==> src/rtl/c3lib_ckg_ctrl_pkg.sv <==
// Shared types and limits for the clock-gate controller.
// State encoding plus counter widths derived from parameter ranges.
package c3lib_ckg_ctrl_pkg;

  typedef enum logic [1:0] {
    OFF  = 2'd0,
    WAKE = 2'd1,
    ON   = 2'd2,
    IDLE = 2'd3
  } ckg_state_e;

  localparam int ON_DLY_MAX   = 15;
  localparam int IDLE_DLY_MAX = 255;

  localparam int ON_CNT_W   = $clog2(ON_DLY_MAX + 1);
  localparam int IDLE_CNT_W = $clog2(IDLE_DLY_MAX + 1);
  localparam int STAT_W     = 16;

endpackage

==> src/rtl/c3lib_ckg_lvt_8x.sv <==
// Latch-based positive-edge clock gater: enable captured while clk is low.
// Ports: clk, clk_en, tst_en (bypass) -> gated_clk.
module c3lib_ckg_lvt_8x (
  input  logic clk,
  input  logic clk_en,
  input  logic tst_en,
  output logic gated_clk
);

  logic en_l;

  always_latch begin
    if (!clk) en_l <= clk_en | tst_en;
  end

  assign gated_clk = clk & en_l;

endmodule

==> src/rtl/c3lib_ckg_ctrl.sv <==
// Clock-gate controller: aggregates requests, wakes/acks/idles the gater.
// Ports: clk, rst_n, req, ack, force_on, tst_en, gated_clk, clk_on, busy;
// optional wake_cnt/stats_clr when C3LIB_CKG_CTRL_STATS_EN is defined.
module c3lib_ckg_ctrl
  import c3lib_ckg_ctrl_pkg::*;
#(
  parameter int NUM_REQ  = 4,
  parameter int ON_DLY   = 2,
  parameter int IDLE_DLY = 8
) (
  input  logic               clk,
  input  logic               rst_n,
  input  logic [NUM_REQ-1:0] req,
  output logic [NUM_REQ-1:0] ack,
  input  logic               force_on,
  input  logic               tst_en,
  output logic               gated_clk,
  output logic               clk_on,
`ifdef C3LIB_CKG_CTRL_STATS_EN
  output logic [STAT_W-1:0]  wake_cnt,
  input  logic               stats_clr,
`endif
  output logic               busy
);

  localparam logic [ON_CNT_W-1:0] ON_LD =
    ON_CNT_W'(ON_DLY - 1);
  localparam logic [IDLE_CNT_W-1:0] IDLE_LD =
    IDLE_CNT_W'(IDLE_DLY - 1);

  ckg_state_e state_q, state_d;
  logic [ON_CNT_W-1:0]   won_q, won_d;
  logic [IDLE_CNT_W-1:0] idl_q, idl_d;
  logic                  clk_on_q, clk_on_d;
  logic [NUM_REQ-1:0]    ack_q, ack_d;
  logic                  any_req;

  assign any_req = (|req) | force_on;

  always_ff @(posedge clk or negedge rst_n) begin
    if (!rst_n) begin
      state_q  <= OFF;
      won_q    <= '0;
      idl_q    <= '0;
      clk_on_q <= 1'b0;
      ack_q    <= '0;
    end else begin
      state_q  <= state_d;
      won_q    <= won_d;
      idl_q    <= idl_d;
      clk_on_q <= clk_on_d;
      ack_q    <= ack_d;
    end
  end

  always_comb begin
    state_d  = state_q;
    won_d    = won_q;
    idl_d    = idl_q;
    clk_on_d = 1'b1;
    unique case (state_q)
      OFF: begin
        clk_on_d = 1'b0;
        if (any_req) begin
          state_d  = WAKE;
          clk_on_d = 1'b1;
          won_d    = ON_LD;
        end
      end
      WAKE: begin
        if (won_q == '0) state_d = ON;
        else             won_d   = won_q - 1'b1;
      end
      ON: begin
        if (!any_req) begin
          state_d = IDLE;
          idl_d   = IDLE_LD;
        end
      end
      IDLE: begin
        if (any_req) begin
          state_d = ON;
        end else if (idl_q == '0) begin
          state_d  = OFF;
          clk_on_d = 1'b0;
        end else begin
          idl_d = idl_q - 1'b1;
        end
      end
      default: begin
        state_d  = OFF;
        clk_on_d = 1'b0;
      end
    endcase
    // ack is registered alongside the state so it is high only in ON
    ack_d = (state_d == ON) ? req : '0;
  end

  assign ack    = ack_q;
  assign clk_on = clk_on_q;
  assign busy   = (state_q != OFF);

`ifdef C3LIB_CKG_CTRL_STATS_EN
  logic [STAT_W-1:0] wake_q;
  logic              wake_ev;

  assign wake_ev = (state_q == OFF) && (state_d == WAKE);

  always_ff @(posedge clk or negedge rst_n) begin
    if (!rst_n)                     wake_q <= '0;
    else if (stats_clr)             wake_q <= '0;
    else if (wake_ev && ~&wake_q)   wake_q <= wake_q + 1'b1;
  end

  assign wake_cnt = wake_q;
`endif

  c3lib_ckg_lvt_8x gater (
    .clk       (clk),
    .clk_en    (clk_on_q),
    .tst_en    (tst_en),
    .gated_clk (gated_clk)
  );

endmodule
==> config.mk <==
export PLATFORM = asap7
export DESIGN_NAME = c3lib_ckg_ctrl
export DESIGN_NICKNAME = d
export VERILOG_FILES = /design/src/rtl/c3lib_ckg_ctrl_pkg.sv /design/src/rtl/c3lib_ckg_lvt_8x.sv /design/src/rtl/c3lib_ckg_ctrl.sv
export SDC_FILE = /design/constraint.sdc
export NUM_CORES = 1
export LEC_CHECK = 0
export ABC_AREA = 1
export BUFFER_PORTS_ARGS = -buffer_cell BUFx2_ASAP7_75t_R
export CAP_MARGIN = 20
export CORE_MARGIN = 2
export CORE_UTILIZATION = 44
export CORNER = BC
export CTS_BUF_LIST = BUFx8_ASAP7_75t_R BUFx16f_ASAP7_75t_R
export DETAILED_ROUTE_END_ITERATION = 8
export PLACE_DENSITY_LB_ADDON = 0.1
export SLEW_MARGIN = 20
export SYNTH_ARGS = -nofsm -noshare
export SYNTH_HDL_FRONTEND = slang
export SYNTH_SLANG_ARGS = --single-unit
==> constraint.sdc <==
# times in ps, capacitances in fF
create_clock -name clk -period 200 [get_ports clk]
set_input_delay 0 -clock clk [delete_from_list [all_inputs] [get_ports clk]]
set_output_delay 0 -clock clk [all_outputs]
set_load 2 [all_outputs]
After elaboration in Yosys (flattened, before gate mapping) --
Index checks and enable logic that the tools add are counted.
Operators by class: add/subtract/negate cells 2, mux-type cells 19, equal/unequal tests 9, reduce and logical (&&, ||, !) cells 9, bitwise operators 3
Operator list (count):
- $mux W8 | 3
- $pmux W8 S2 | 1
- $mux W4 | 3
- $mux W2 | 5
- $ne A2 B2 Y1 const B | 5
- $logic_not A8 Y1 | 1
- $pmux W2 S4 | 1
- $pmux W4 S2 | 1
- $sub A8 B1 Y8 const B | 1
- $eq A2 B2 Y1 const B | 3
- $reduce_bool A2 Y1 | 3
- $logic_not A4 Y1 | 1
- $mux W1 | 4
- $reduce_and A4 Y1 | 1
- $reduce_or A4 Y1 | 1
- $sub A4 B1 Y4 const B | 1
- $reduce_and A3 Y1 | 1
- $eq A2 B1 Y1 const B | 1
- $logic_not A2 Y1 | 1
- $or A1 B1 Y1 | 2
- $pmux W1 S2 | 1
- $and A1 B1 Y1 | 1
Word-level totals: output and inout bits 7, input port bits 8, logic and storage cells 48, bits in latches 1, bits in registers 19

Logic depth before layout (Yosys ltp) --
Gate-level depths: netlist of run 1.
word-level depth 6, mapped depth 6, depth with buffers taken out 6

Cells and area by module --
Synthesis of run 1 repeated with hierarchy kept, for this count alone.
Second synthesis, totals: cells, all modules 133, area total of the unflattened synthesis 18.531 um^2
By module, submodules not included:
- c3lib_ckg_ctrl | seq. area each 7.203 um^2, area an instance 17.904 um^2, times used 1, cells an instance 128
- c3lib_ckg_lvt_8x | seq. area each 0.000 um^2, area an instance 0.627 um^2, times used 1, cells an instance 5

==> flow_metrics.env, run 1 <==
export IMPL_outcome="finished with violations"
export IMPL_violations="negative setup slack"
export IMPL_viasPerCell=5.463
export IMPL_syn2layout_area_growth_pct=34.16
export IMPL_synthesis_area_sq_um=18.31
export IMPL_endpoint_kind="primary output"
export IMPL_rsz0062_at_grt="true"
export IMPL_crit_path_end="gated_clk"
export IMPL_crit_type="latch to primary output"
export IMPL_hold_class="input pin to async pin"
export IMPL_synthTopCellsByArea="DFFASRHQNx1 39%, OAI21x1 13%, INVx1 6.0%, NAND2x1 5.3%, NOR2x1 5.3%"
export IMPL_cp_required_ps=200
export IMPL_yosys_area_top_type_share_pct=39.33
export IMPL_ios=15
export IMPL_insertedDiodeCount=0
export IMPL_grt_total_usage_pct=4.131
export IMPL_irDropWorstVdd_mv=9.219
export IMPL_switching_share_pct=39.37
export IMPL_path_clk_slew_ps=13
export IMPL_worst_slack_ps=-12.51
export IMPL_reg2reg_depth=3
export IMPL_syn_avg_cell_area_sq_um=0.1377
export IMPL_ff2ff_setup_slack_ps=25
export IMPL_synth_cells=133
export IMPL_synth_comb_area_leader="simple AND/OR/NAND/NOR gates"
export IMPL_grt_pass1_vias=1309
export IMPL_design_core_area_sq_um=39.57
export IMPL_drive_gt1_share_pct=34.85
export IMPL_synth_flop_cell="DFFASRHQNx1"
export IMPL_synthArstFlopShare_pct=95.00
export IMPL_r2r_end="gater.en_l"
export IMPL_drt_pass1_iter_count=2
export IMPL_post_dp_hpwl_um=240.3
export IMPL_p_total_uw=730.0
export IMPL_relSlewSlack_pct=80.40
export IMPL_n_fill_cell=206
export IMPL_routedWlPerCell_um=1.381
export IMPL_cts_tree="built"
export IMPL_initial_utilization_pct=46.28
export IMPL_worstSetupStartpoint="gater.en_l"
export IMPL_placed_cells=212
export IMPL_ys_warn_count=1
export IMPL_ant_nets=0
export IMPL_p_per_area_nw_per_um2=29720
export IMPL_overflow=0
export IMPL_via_count=1333
export IMPL_cap_violations=0
export IMPL_wl_um=337
export IMPL_route_detailed_drc=0
export IMPL_instances_no_fill=244
export IMPL_portBuffers=14
export IMPL_synth_cell_type_count=22
export IMPL_slew_viol_final=0
export IMPL_clk_latency_ps=51
export IMPL_nets=207
export IMPL_pwr_share_seq_pct=28.3
export IMPL_grt_start_max_net_pins=20
export IMPL_synth_compound_gate_area_share_pct=19.98
export IMPL_clock_power_share_pct=32.5
export IMPL_yosys_area_top_type="DFFASRHQNx1"
export IMPL_postCtsSetupRepairBufs=0
export IMPL_gp_congestion=0.4914
export IMPL_switchingPower_uw=287.5
export IMPL_final_setup_viol_count=2
export IMPL_crit_fanout=1
export IMPL_comb_power_share_pct=39.2
export IMPL_synth_seq_cells=20
export IMPL_synth_commonest_cells="25 x INVx1, 20 x OAI21x1, 19 x DFFASRHQNx1, 11 x NAND2x1, 11 x NOR2x1"
export IMPL_synth_simple_area_share_pct=30.73
export IMPL_p_leak_nw=12.63
export IMPL_r2r_start="clk_on"
export IMPL_fp_dieH_um=10.45
export IMPL_cp_start_kind="latch"
export IMPL_arrival_ps=213
export IMPL_p_int_uw=442.6
export IMPL_clock_skew_ps=1.966
export IMPL_rows=23
export IMPL_tightest_slew_ps=62.71
export IMPL_yosys_area_share_xor_xnor_pct=1.752
export IMPL_hold_viol=0
export IMPL_die_area_sq_um=109.2
export IMPL_yosys_area_share_adder_pct=0
export IMPL_grt_pass1_wl_um=570
export IMPL_post_route_util_pct=62.09
export IMPL_fp_dieW_um=10.45
export IMPL_drtIter0Drc=11
export IMPL_synth_most_common_cell="INVx1"
==> registers in the layout, summed over array words and instances, names as in the netlist <==
| signal | cells |
|---|---|
| state_q | 2 |
| clk_on | 1 |
| gater.en_l | 1 |
| idl_q | 8 |
| won_q | 4 |
| ack | 4 |
==> worst min path at each step <==
stage / startpoint / endpoint / cells after the start
2_1_floorplan: rst_n / ack[0] / 0
3_3_place_gp: rst_n / ack[2] / 1
3_5_place_dp: rst_n / ack[2] / 1
4_1_cts: rst_n / ack[2] / 5
5_1_grt: rst_n / ack[2] / 5
6_report: rst_n / ack[2] / 5
==> cells in the final DEF, fill, tap and decap left out <==
cell type / Yosys / routed
BUFx2: 0 / 38
INVx1: 25 / 25
OAI21x1: 20 / 20
DFFASRHQNx1: 19 / 19
TIEHIx1: 1 / 19
NAND2x1: 11 / 11
NOR2x1: 11 / 11
BUFx8: 0 / 6
AOI21x1: 5 / 5
NAND3x1: 5 / 5
NAND2x2: 5 / 5
AO21x1: 5 / 5
AND3x1: 4 / 4
AND2x2: 3 / 3
NOR3x1: 3 / 3
NOR2x2: 3 / 3
OA21x2: 3 / 3
OR2x2: 3 / 3
XNOR2x2: 2 / 2
BUFx3: 1 / 2
NAND3x2: 1 / 1
INVx2: 1 / 1
OR3x1: 1 / 1
INVx3: 0 / 1
DLLx1: 1 / 1
BUFx6f: 0 / 1
==> kinds of logic (layout without fill, tap and decap cells) <==
kind of cell / Yosys count / in the layout
DFF: 19 / 19
latches: 1 / 1
and+or+nand+nor: 50 / 50
xor gates and xnor gates: 2 / 2
AOI/OAI and AO/OA: 33 / 33
buffers and inverters: 27 / 74
other: 1 / 19
==> worst max-delay path, cell delays in order (launching register included) <==
cell    delay, ps
DLLx1          32
AND2x2         15
BUFx6f         12
==> through the flow <==
stage | setup WS, ps | setup TNS (ps) | area, sq um | hold slack (ps)
2_1_floorplan | 32.01 | 0 | 19.10 | -16.90
3_3_place_gp | 32.53 | 0 | 21.55 | 9.777
3_5_place_dp | 29.83 | 0 | 21.55 | 9.461
4_1_cts | -12.22 | -12.22 | 24.51 | 2.744
5_1_grt | -14.63 | -14.63 | 24.57 | 3.319
6_report | -12.51 | -12.51 | 24.57 | 1.862
==> routing by layer <==
layer,wire [um],global-route usage (%),up-vias
M1,-,-,527
M2,130,8.535,731
M3,157,7.315,57
M4,23,2.078,18
M5,25,2.512,0
M6,0,0,0
M7,0,0,-
==> power by group through the flow <==
| stage | Sequential [mW] | Clock (mW) | Combinational (mW) |
|---|---|---|---|
| after floorplan | 0.210 | 0.0133 | 0.234 |
| final | 0.207 | 0.237 | 0.286 |
| after CTS | 0.207 | 0.227 | 0.288 |
| after global routing | 0.210 | 0.246 | 0.302 |
| after global placement | 0.209 | 0.0216 | 0.270 |
| after detailed placement | 0.210 | 0.0216 | 0.273 |
==> repair_timing <==
item                                   CTS  global route
hold buffers                            25             0
setup endpoints to repair                2             2
pin swaps                                0             0
gates resized for setup                  1             1
endpoints found under the hold margin   28             0
==> cell type report <==
class                           count  area (sq um)  share of cell area [%]
Tap cell                           46         1.341                   5.460
Clock buffer                        7         1.196                   4.866
Multi-Input combinational cell     85         9.608                   39.11
Inverter                           26         1.152                   4.688
Timing Repair Buffer               40         2.945                   11.99
Sequential cell                    20         7.421                   30.21
Clock inverter                      1       0.07290                  0.2967
Tie cell                           19        0.8311                   3.383
Note: power is estimated with default switching activity, not from simulation.
==> run 2: changes to the inputs <==
- BUFFER_PORTS_ARGS: -buffer_cell BUFx2_ASAP7_75t_R -> -buffer_cell BUFx3_ASAP7_75t_R
- CTS_CLUSTER_DIAMETER: not set -> 5
- PLACE_DENSITY_LB_ADDON: 0.1 -> 0.15
==> flow_metrics.env, run 2 (synthesized netlist as in run 1, its figures left out) <==
export IMPL_fin_hold_ws_ps=0.7222
export IMPL_worst_slack_ps=-10.47
export IMPL_wl_um=331
export IMPL_drtIter0Drc=22
export IMPL_insertedDiodeCount=0
export IMPL_rows=23
export IMPL_cap_violations=0
export IMPL_endpoint_kind="primary output"
export IMPL_post_dp_hpwl_um=237.9
export IMPL_placed_area_sq_um=21.84
export IMPL_final_cell_mix="25 x INVx1, 25 x BUFx2, 20 x OAI21x1"
export IMPL_slew_viol_final=0
export IMPL_grt_start_max_net_pins=20
export IMPL_clock_skew_ps=1.216
export IMPL_nets=208
export IMPL_syn2layout_area_growth_pct=35.67
export IMPL_viasPerCell=5.322
export IMPL_drt_pass1_iter_count=2
export IMPL_hold_class="input pin to async pin"
export IMPL_dp_slack_ps=30.17
export IMPL_initial_utilization_pct=46.28
export IMPL_overflow=0
export IMPL_crit_fanout=1
export IMPL_drt_m2_wl_um=126
export IMPL_regMostFlops="idl_q"
export IMPL_fp_dieW_um=10.45
export IMPL_ios=15
export IMPL_violations="negative setup slack"
export IMPL_routedWlPerCell_um=1.351
export IMPL_clk_latency_ps=50
export IMPL_cp_required_ps=200
export IMPL_arrival_ps=210
export IMPL_cts_tree="built"
export IMPL_path_clk_slew_ps=12
export IMPL_route_detailed_drc=0
export IMPL_p_leak_nw=13.12
export IMPL_rsz0062_at_grt="true"
export IMPL_die_area_sq_um=109.2
export IMPL_ant_nets=0
export IMPL_outcome="finished with violations"
export IMPL_finalSetupTns_ps=-10.47
export IMPL_fp_dieH_um=10.45
export IMPL_wl_m3_um=162
export IMPL_portBuffers=14
export IMPL_cp_start_kind="latch"
export IMPL_n_fill_cell=209
export IMPL_largest_register_ffs=8
export IMPL_drive_gt1_share_pct=35.18
export IMPL_grt_pass1_vias=1330
export IMPL_grt_total_usage_pct=4.147
export IMPL_crit_type="latch to primary output"
export IMPL_postCtsSetupRepairBufs=0
export IMPL_grt_pass1_wl_um=578
export IMPL_irDropWorstVdd_mv=9.236
export IMPL_via_count=1304
export IMPL_relSlewSlack_pct=80.47
export IMPL_tightest_slew_ps=62.50
export IMPL_wl_m4_um=20
export IMPL_final_setup_viol_count=2
export IMPL_gp_congestion=0.4954
export IMPL_hold_viol=0
export IMPL_p_total_uw=734.5
export IMPL_design_core_area_sq_um=39.57
export IMPL_p_per_area_nw_per_um2=29560
export IMPL_fin_area_sq_um=24.84
-- run 2: final timing paths --
| check | startpoint | to | slack [ps] | cells past startpoint |
|---|---|---|---|---|
| worst max-delay path | gater.en_l | gated_clk | -10 | 2 |
| worst min-delay path | rst_n | idl_q[6] | 0.7 | 5 |
| worst max register to register | clk_on | gater.en_l | 25 | 3 |
| worst min register to register | won_q[3] | won_q[3] | 38 | 1 |
| max in group asynchronous | rst_n | idl_q[4] | 184 | 5 |
| min in group clk | req[1] | ack[1] | 8 | 6 |
-- run 2: cell type report --
cell class / count / area (sq um) / share of cell area, %
clock buffers: 7 / 1.196 / 4.812
clock inverters: 1 / 0.07290 / 0.2934
inverters: 26 / 1.152 / 4.636
multi-input cells: 85 / 9.608 / 38.67
flip-flops and latches: 20 / 7.421 / 29.87
well taps: 46 / 1.341 / 5.399
tie cells: 19 / 0.8311 / 3.345
repair buffers: 41 / 3.222 / 12.97
-- run 2: through the flow --
step,utilization (%),cells
floorplan,-,151
global placement,55.20,213
detailed placement,55.20,213
CTS,62.64,245
global route,62.79,245
finish,62.79,245
-- run 2: report_power, final --
part           total (mW)  internal (mW)  switching (mW)
logic               0.289          0.120           0.169
registers           0.208          0.164          0.0439
clock network       0.237          0.163          0.0744
-- run 2: layer usage --
| layer | track usage (%) | vias to the layer above | part of all wire, % |
|---|---|---|---|
| M7 | 0 | - | 0 |
| M6 | 0 | 0 | 0 |
| M5 | 2.437 | 0 | 6.3 |
| M4 | 1.823 | 22 | 6.0 |
| M3 | 7.904 | 50 | 49 |
| M2 | 8.221 | 703 | 38 |
| M1 | - | 529 | - |
-- run 2: critical path, cell delays in order (launching register included) --
cell	delay [ps]
DLLx1	31
AND2x2	15
BUFx6f	12
-- run 2: what timing repair did --
action,in CTS,in global routing
pin swaps,0,0
hold buffers,25,0
endpoints found under the hold margin,29,0
endpoints found under the setup margin,2,2
resized for setup,0,1
gates cloned,0,0
==> run 3: changes to the inputs <==
==> constraint.sdc (replaced) <==
# times in ps, capacitances in fF
create_clock -name clk -period 170 [get_ports clk]
set_input_delay 34 -clock clk [delete_from_list [all_inputs] [get_ports clk]]
set_output_delay 34 -clock clk [all_outputs]
set_load 2 [all_outputs]
==> flow_metrics.env, run 3 (synthesized netlist as in run 1, its figures left out) <==
export IMPL_wl_um=320
export IMPL_crit_type="latch to primary output"
export IMPL_reg2reg_depth=5
export IMPL_hold_class="input pin to latch"
export IMPL_gp_congestion=0.4978
export IMPL_ios=15
export IMPL_relSlewSlack_pct=80.56
export IMPL_n_fill_cell=212
export IMPL_finalSetupTns_ps=-61.41
export IMPL_initial_utilization_pct=46.28
export IMPL_overflow=0
export IMPL_p_total_uw=889.4
export IMPL_fp_dieH_um=10.45
export IMPL_drtIter0Drc=20
export IMPL_hp_start="tst_en"
export IMPL_clk_latency_ps=51
export IMPL_insertedDiodeCount=0
export IMPL_min_path_cells=2
export IMPL_slowest_delay_ps=32
export IMPL_grt_start_max_net_pins=20
export IMPL_cpMaxStageDelayCell="DLLx1"
export IMPL_cp_required_ps=136
export IMPL_hold_end="gater.en_l"
export IMPL_slew_viol_final=0
export IMPL_path_clk_slew_ps=13
export IMPL_grt_pass1_wl_um=538
export IMPL_endpoint_kind="primary output"
export IMPL_portBuffers=14
export IMPL_drt_pass1_iter_count=2
export IMPL_layout_commonest_cell="BUFx3"
export IMPL_arrival_ps=197
export IMPL_critPathTopFamily="latches"
export IMPL_route_detailed_drc=0
export IMPL_rows=23
export IMPL_cts_tree="built"
export IMPL_dp_slack_ps=-2.996
export IMPL_rsz0062_at_grt="true"
export IMPL_cp_cell_sequence="AND2x2, BUFx3"
export IMPL_p_per_area_nw_per_um2=36400
export IMPL_grt_pass1_vias=1240
export IMPL_largest_register_ffs=8
export IMPL_post_dp_hpwl_um=253.8
export IMPL_grt_total_usage_pct=3.894
export IMPL_design_core_area_sq_um=39.57
export IMPL_syn2layout_area_growth_pct=33.44
export IMPL_r2r_end="idl_q[2]"
export IMPL_final_setup_viol_count=2
export IMPL_clock_skew_ps=1.458
export IMPL_crit_fanout=1
export IMPL_outcome="finished with violations"
export IMPL_routedWlPerCell_um=1.350
export IMPL_final_cell_mix="28 x BUFx3, 24 x INVx1, 20 x OAI21x1"
export IMPL_fp_dieW_um=10.45
export IMPL_tightest_slew_ps=62.22
export IMPL_cp_start_kind="latch"
export IMPL_violations="negative setup slack"
export IMPL_r2r_start="idl_q[3]"
export IMPL_hold_viol=0
export IMPL_via_count=1302
export IMPL_regMostFlops="idl_q"
export IMPL_cap_violations=0
export IMPL_irDropWorstVdd_mv=10.98
export IMPL_nets=200
export IMPL_die_area_sq_um=109.2
export IMPL_ff2ff_setup_slack_ps=6
export IMPL_ant_nets=0
export IMPL_worst_slack_ps=-61.41
export IMPL_p_leak_nw=13.47
export IMPL_drive_gt1_share_pct=33.51
export IMPL_critical_path_buf_inv_count=1
export IMPL_viasPerCell=5.494
==> run 3: changes by cell type in the layout (fill, tap and decap cells not counted) <==
cell | previous run | this run
BUFx2 | 25 | 6
BUFx3 | 16 | 28
BUFx6f | 1 | 0
INVx1 | 25 | 24
INVx2 | 1 | 2
NAND2x1 | 11 | 10
NAND2x2 | 5 | 6
==> run 3: what timing repair did <==
action	4_1_cts	5_1_grt
hold buffers	6	0
hold endpoints to repair	23	0
setup buffers	3	0
gates resized for setup	0	2
setup endpoints to repair	3	5
pin swaps	0	1
==> run 3: stage by stage <==
stage / hold slack (ps) / utilization (%) / instance area [sq um] / instances
3_5_place_dp: 37.36 / 56.96 / 22.54 / 221
4_1_cts: 4.533 / 61.57 / 24.36 / 237
3_3_place_gp: 37.53 / 56.96 / 22.54 / 221
6_report: 4.492 / 61.75 / 24.44 / 237
2_1_floorplan: 17.10 / - / 19.10 / 151
5_1_grt: 3.675 / 61.75 / 24.44 / 237
==> run 3: worst max-delay path by stage <==
stage,start,endpoint,slack (ps),cells past startpoint
detailed placement,gater.en_l,gated_clk,-3,2
finish,gater.en_l,gated_clk,-61,2
global route,gater.en_l,gated_clk,-64,2
global placement,gater.en_l,gated_clk,-3,2
CTS,gater.en_l,gated_clk,-61,2
floorplan,state_q[0],won_q[2],2,5
==> run 3: power by group <==
part | switching [mW] | internal (mW) | total [mW]
sequential | 0.0299 | 0.193 | 0.223
combinational | 0.230 | 0.170 | 0.400
clock | 0.0846 | 0.182 | 0.267
total | 0.344 | 0.545 | 0.889
==> run 3: worst register-to-register path: stages (launching register included) <==
cell and delay (ps):
DFFASRHQNx1 52, NAND2x2 20, NOR2x2 21, NAND3x2 21
NAND2x2 22, OAI21x1 16
==> run 3: final cells by class <==
cell class                      count  area, sq um  share of cell area [%]
Multi-Input combinational cell     85        9.667                   39.56
Sequential cell                    20        7.421                   30.37
Timing Repair Buffer               33        2.799                   11.46
Tap cell                           46        1.341                   5.489
Inverter                           26        1.166                   4.773
Clock buffer                        7        1.137                   4.654
Tie cell                           19       0.8311                   3.401
Clock inverter                      1      0.07290                  0.2983
==> run 3: metal layers <==
metal  track usage [%]  wire length (um)  vias to the layer above
M4               1.641                18                       16
M3               7.427               160                       47
M5               2.512                19                        0
M6                   0                 0                        0
M2               7.588               122                      726
M7                   0                 0                        -
M1                   -                 -                      513
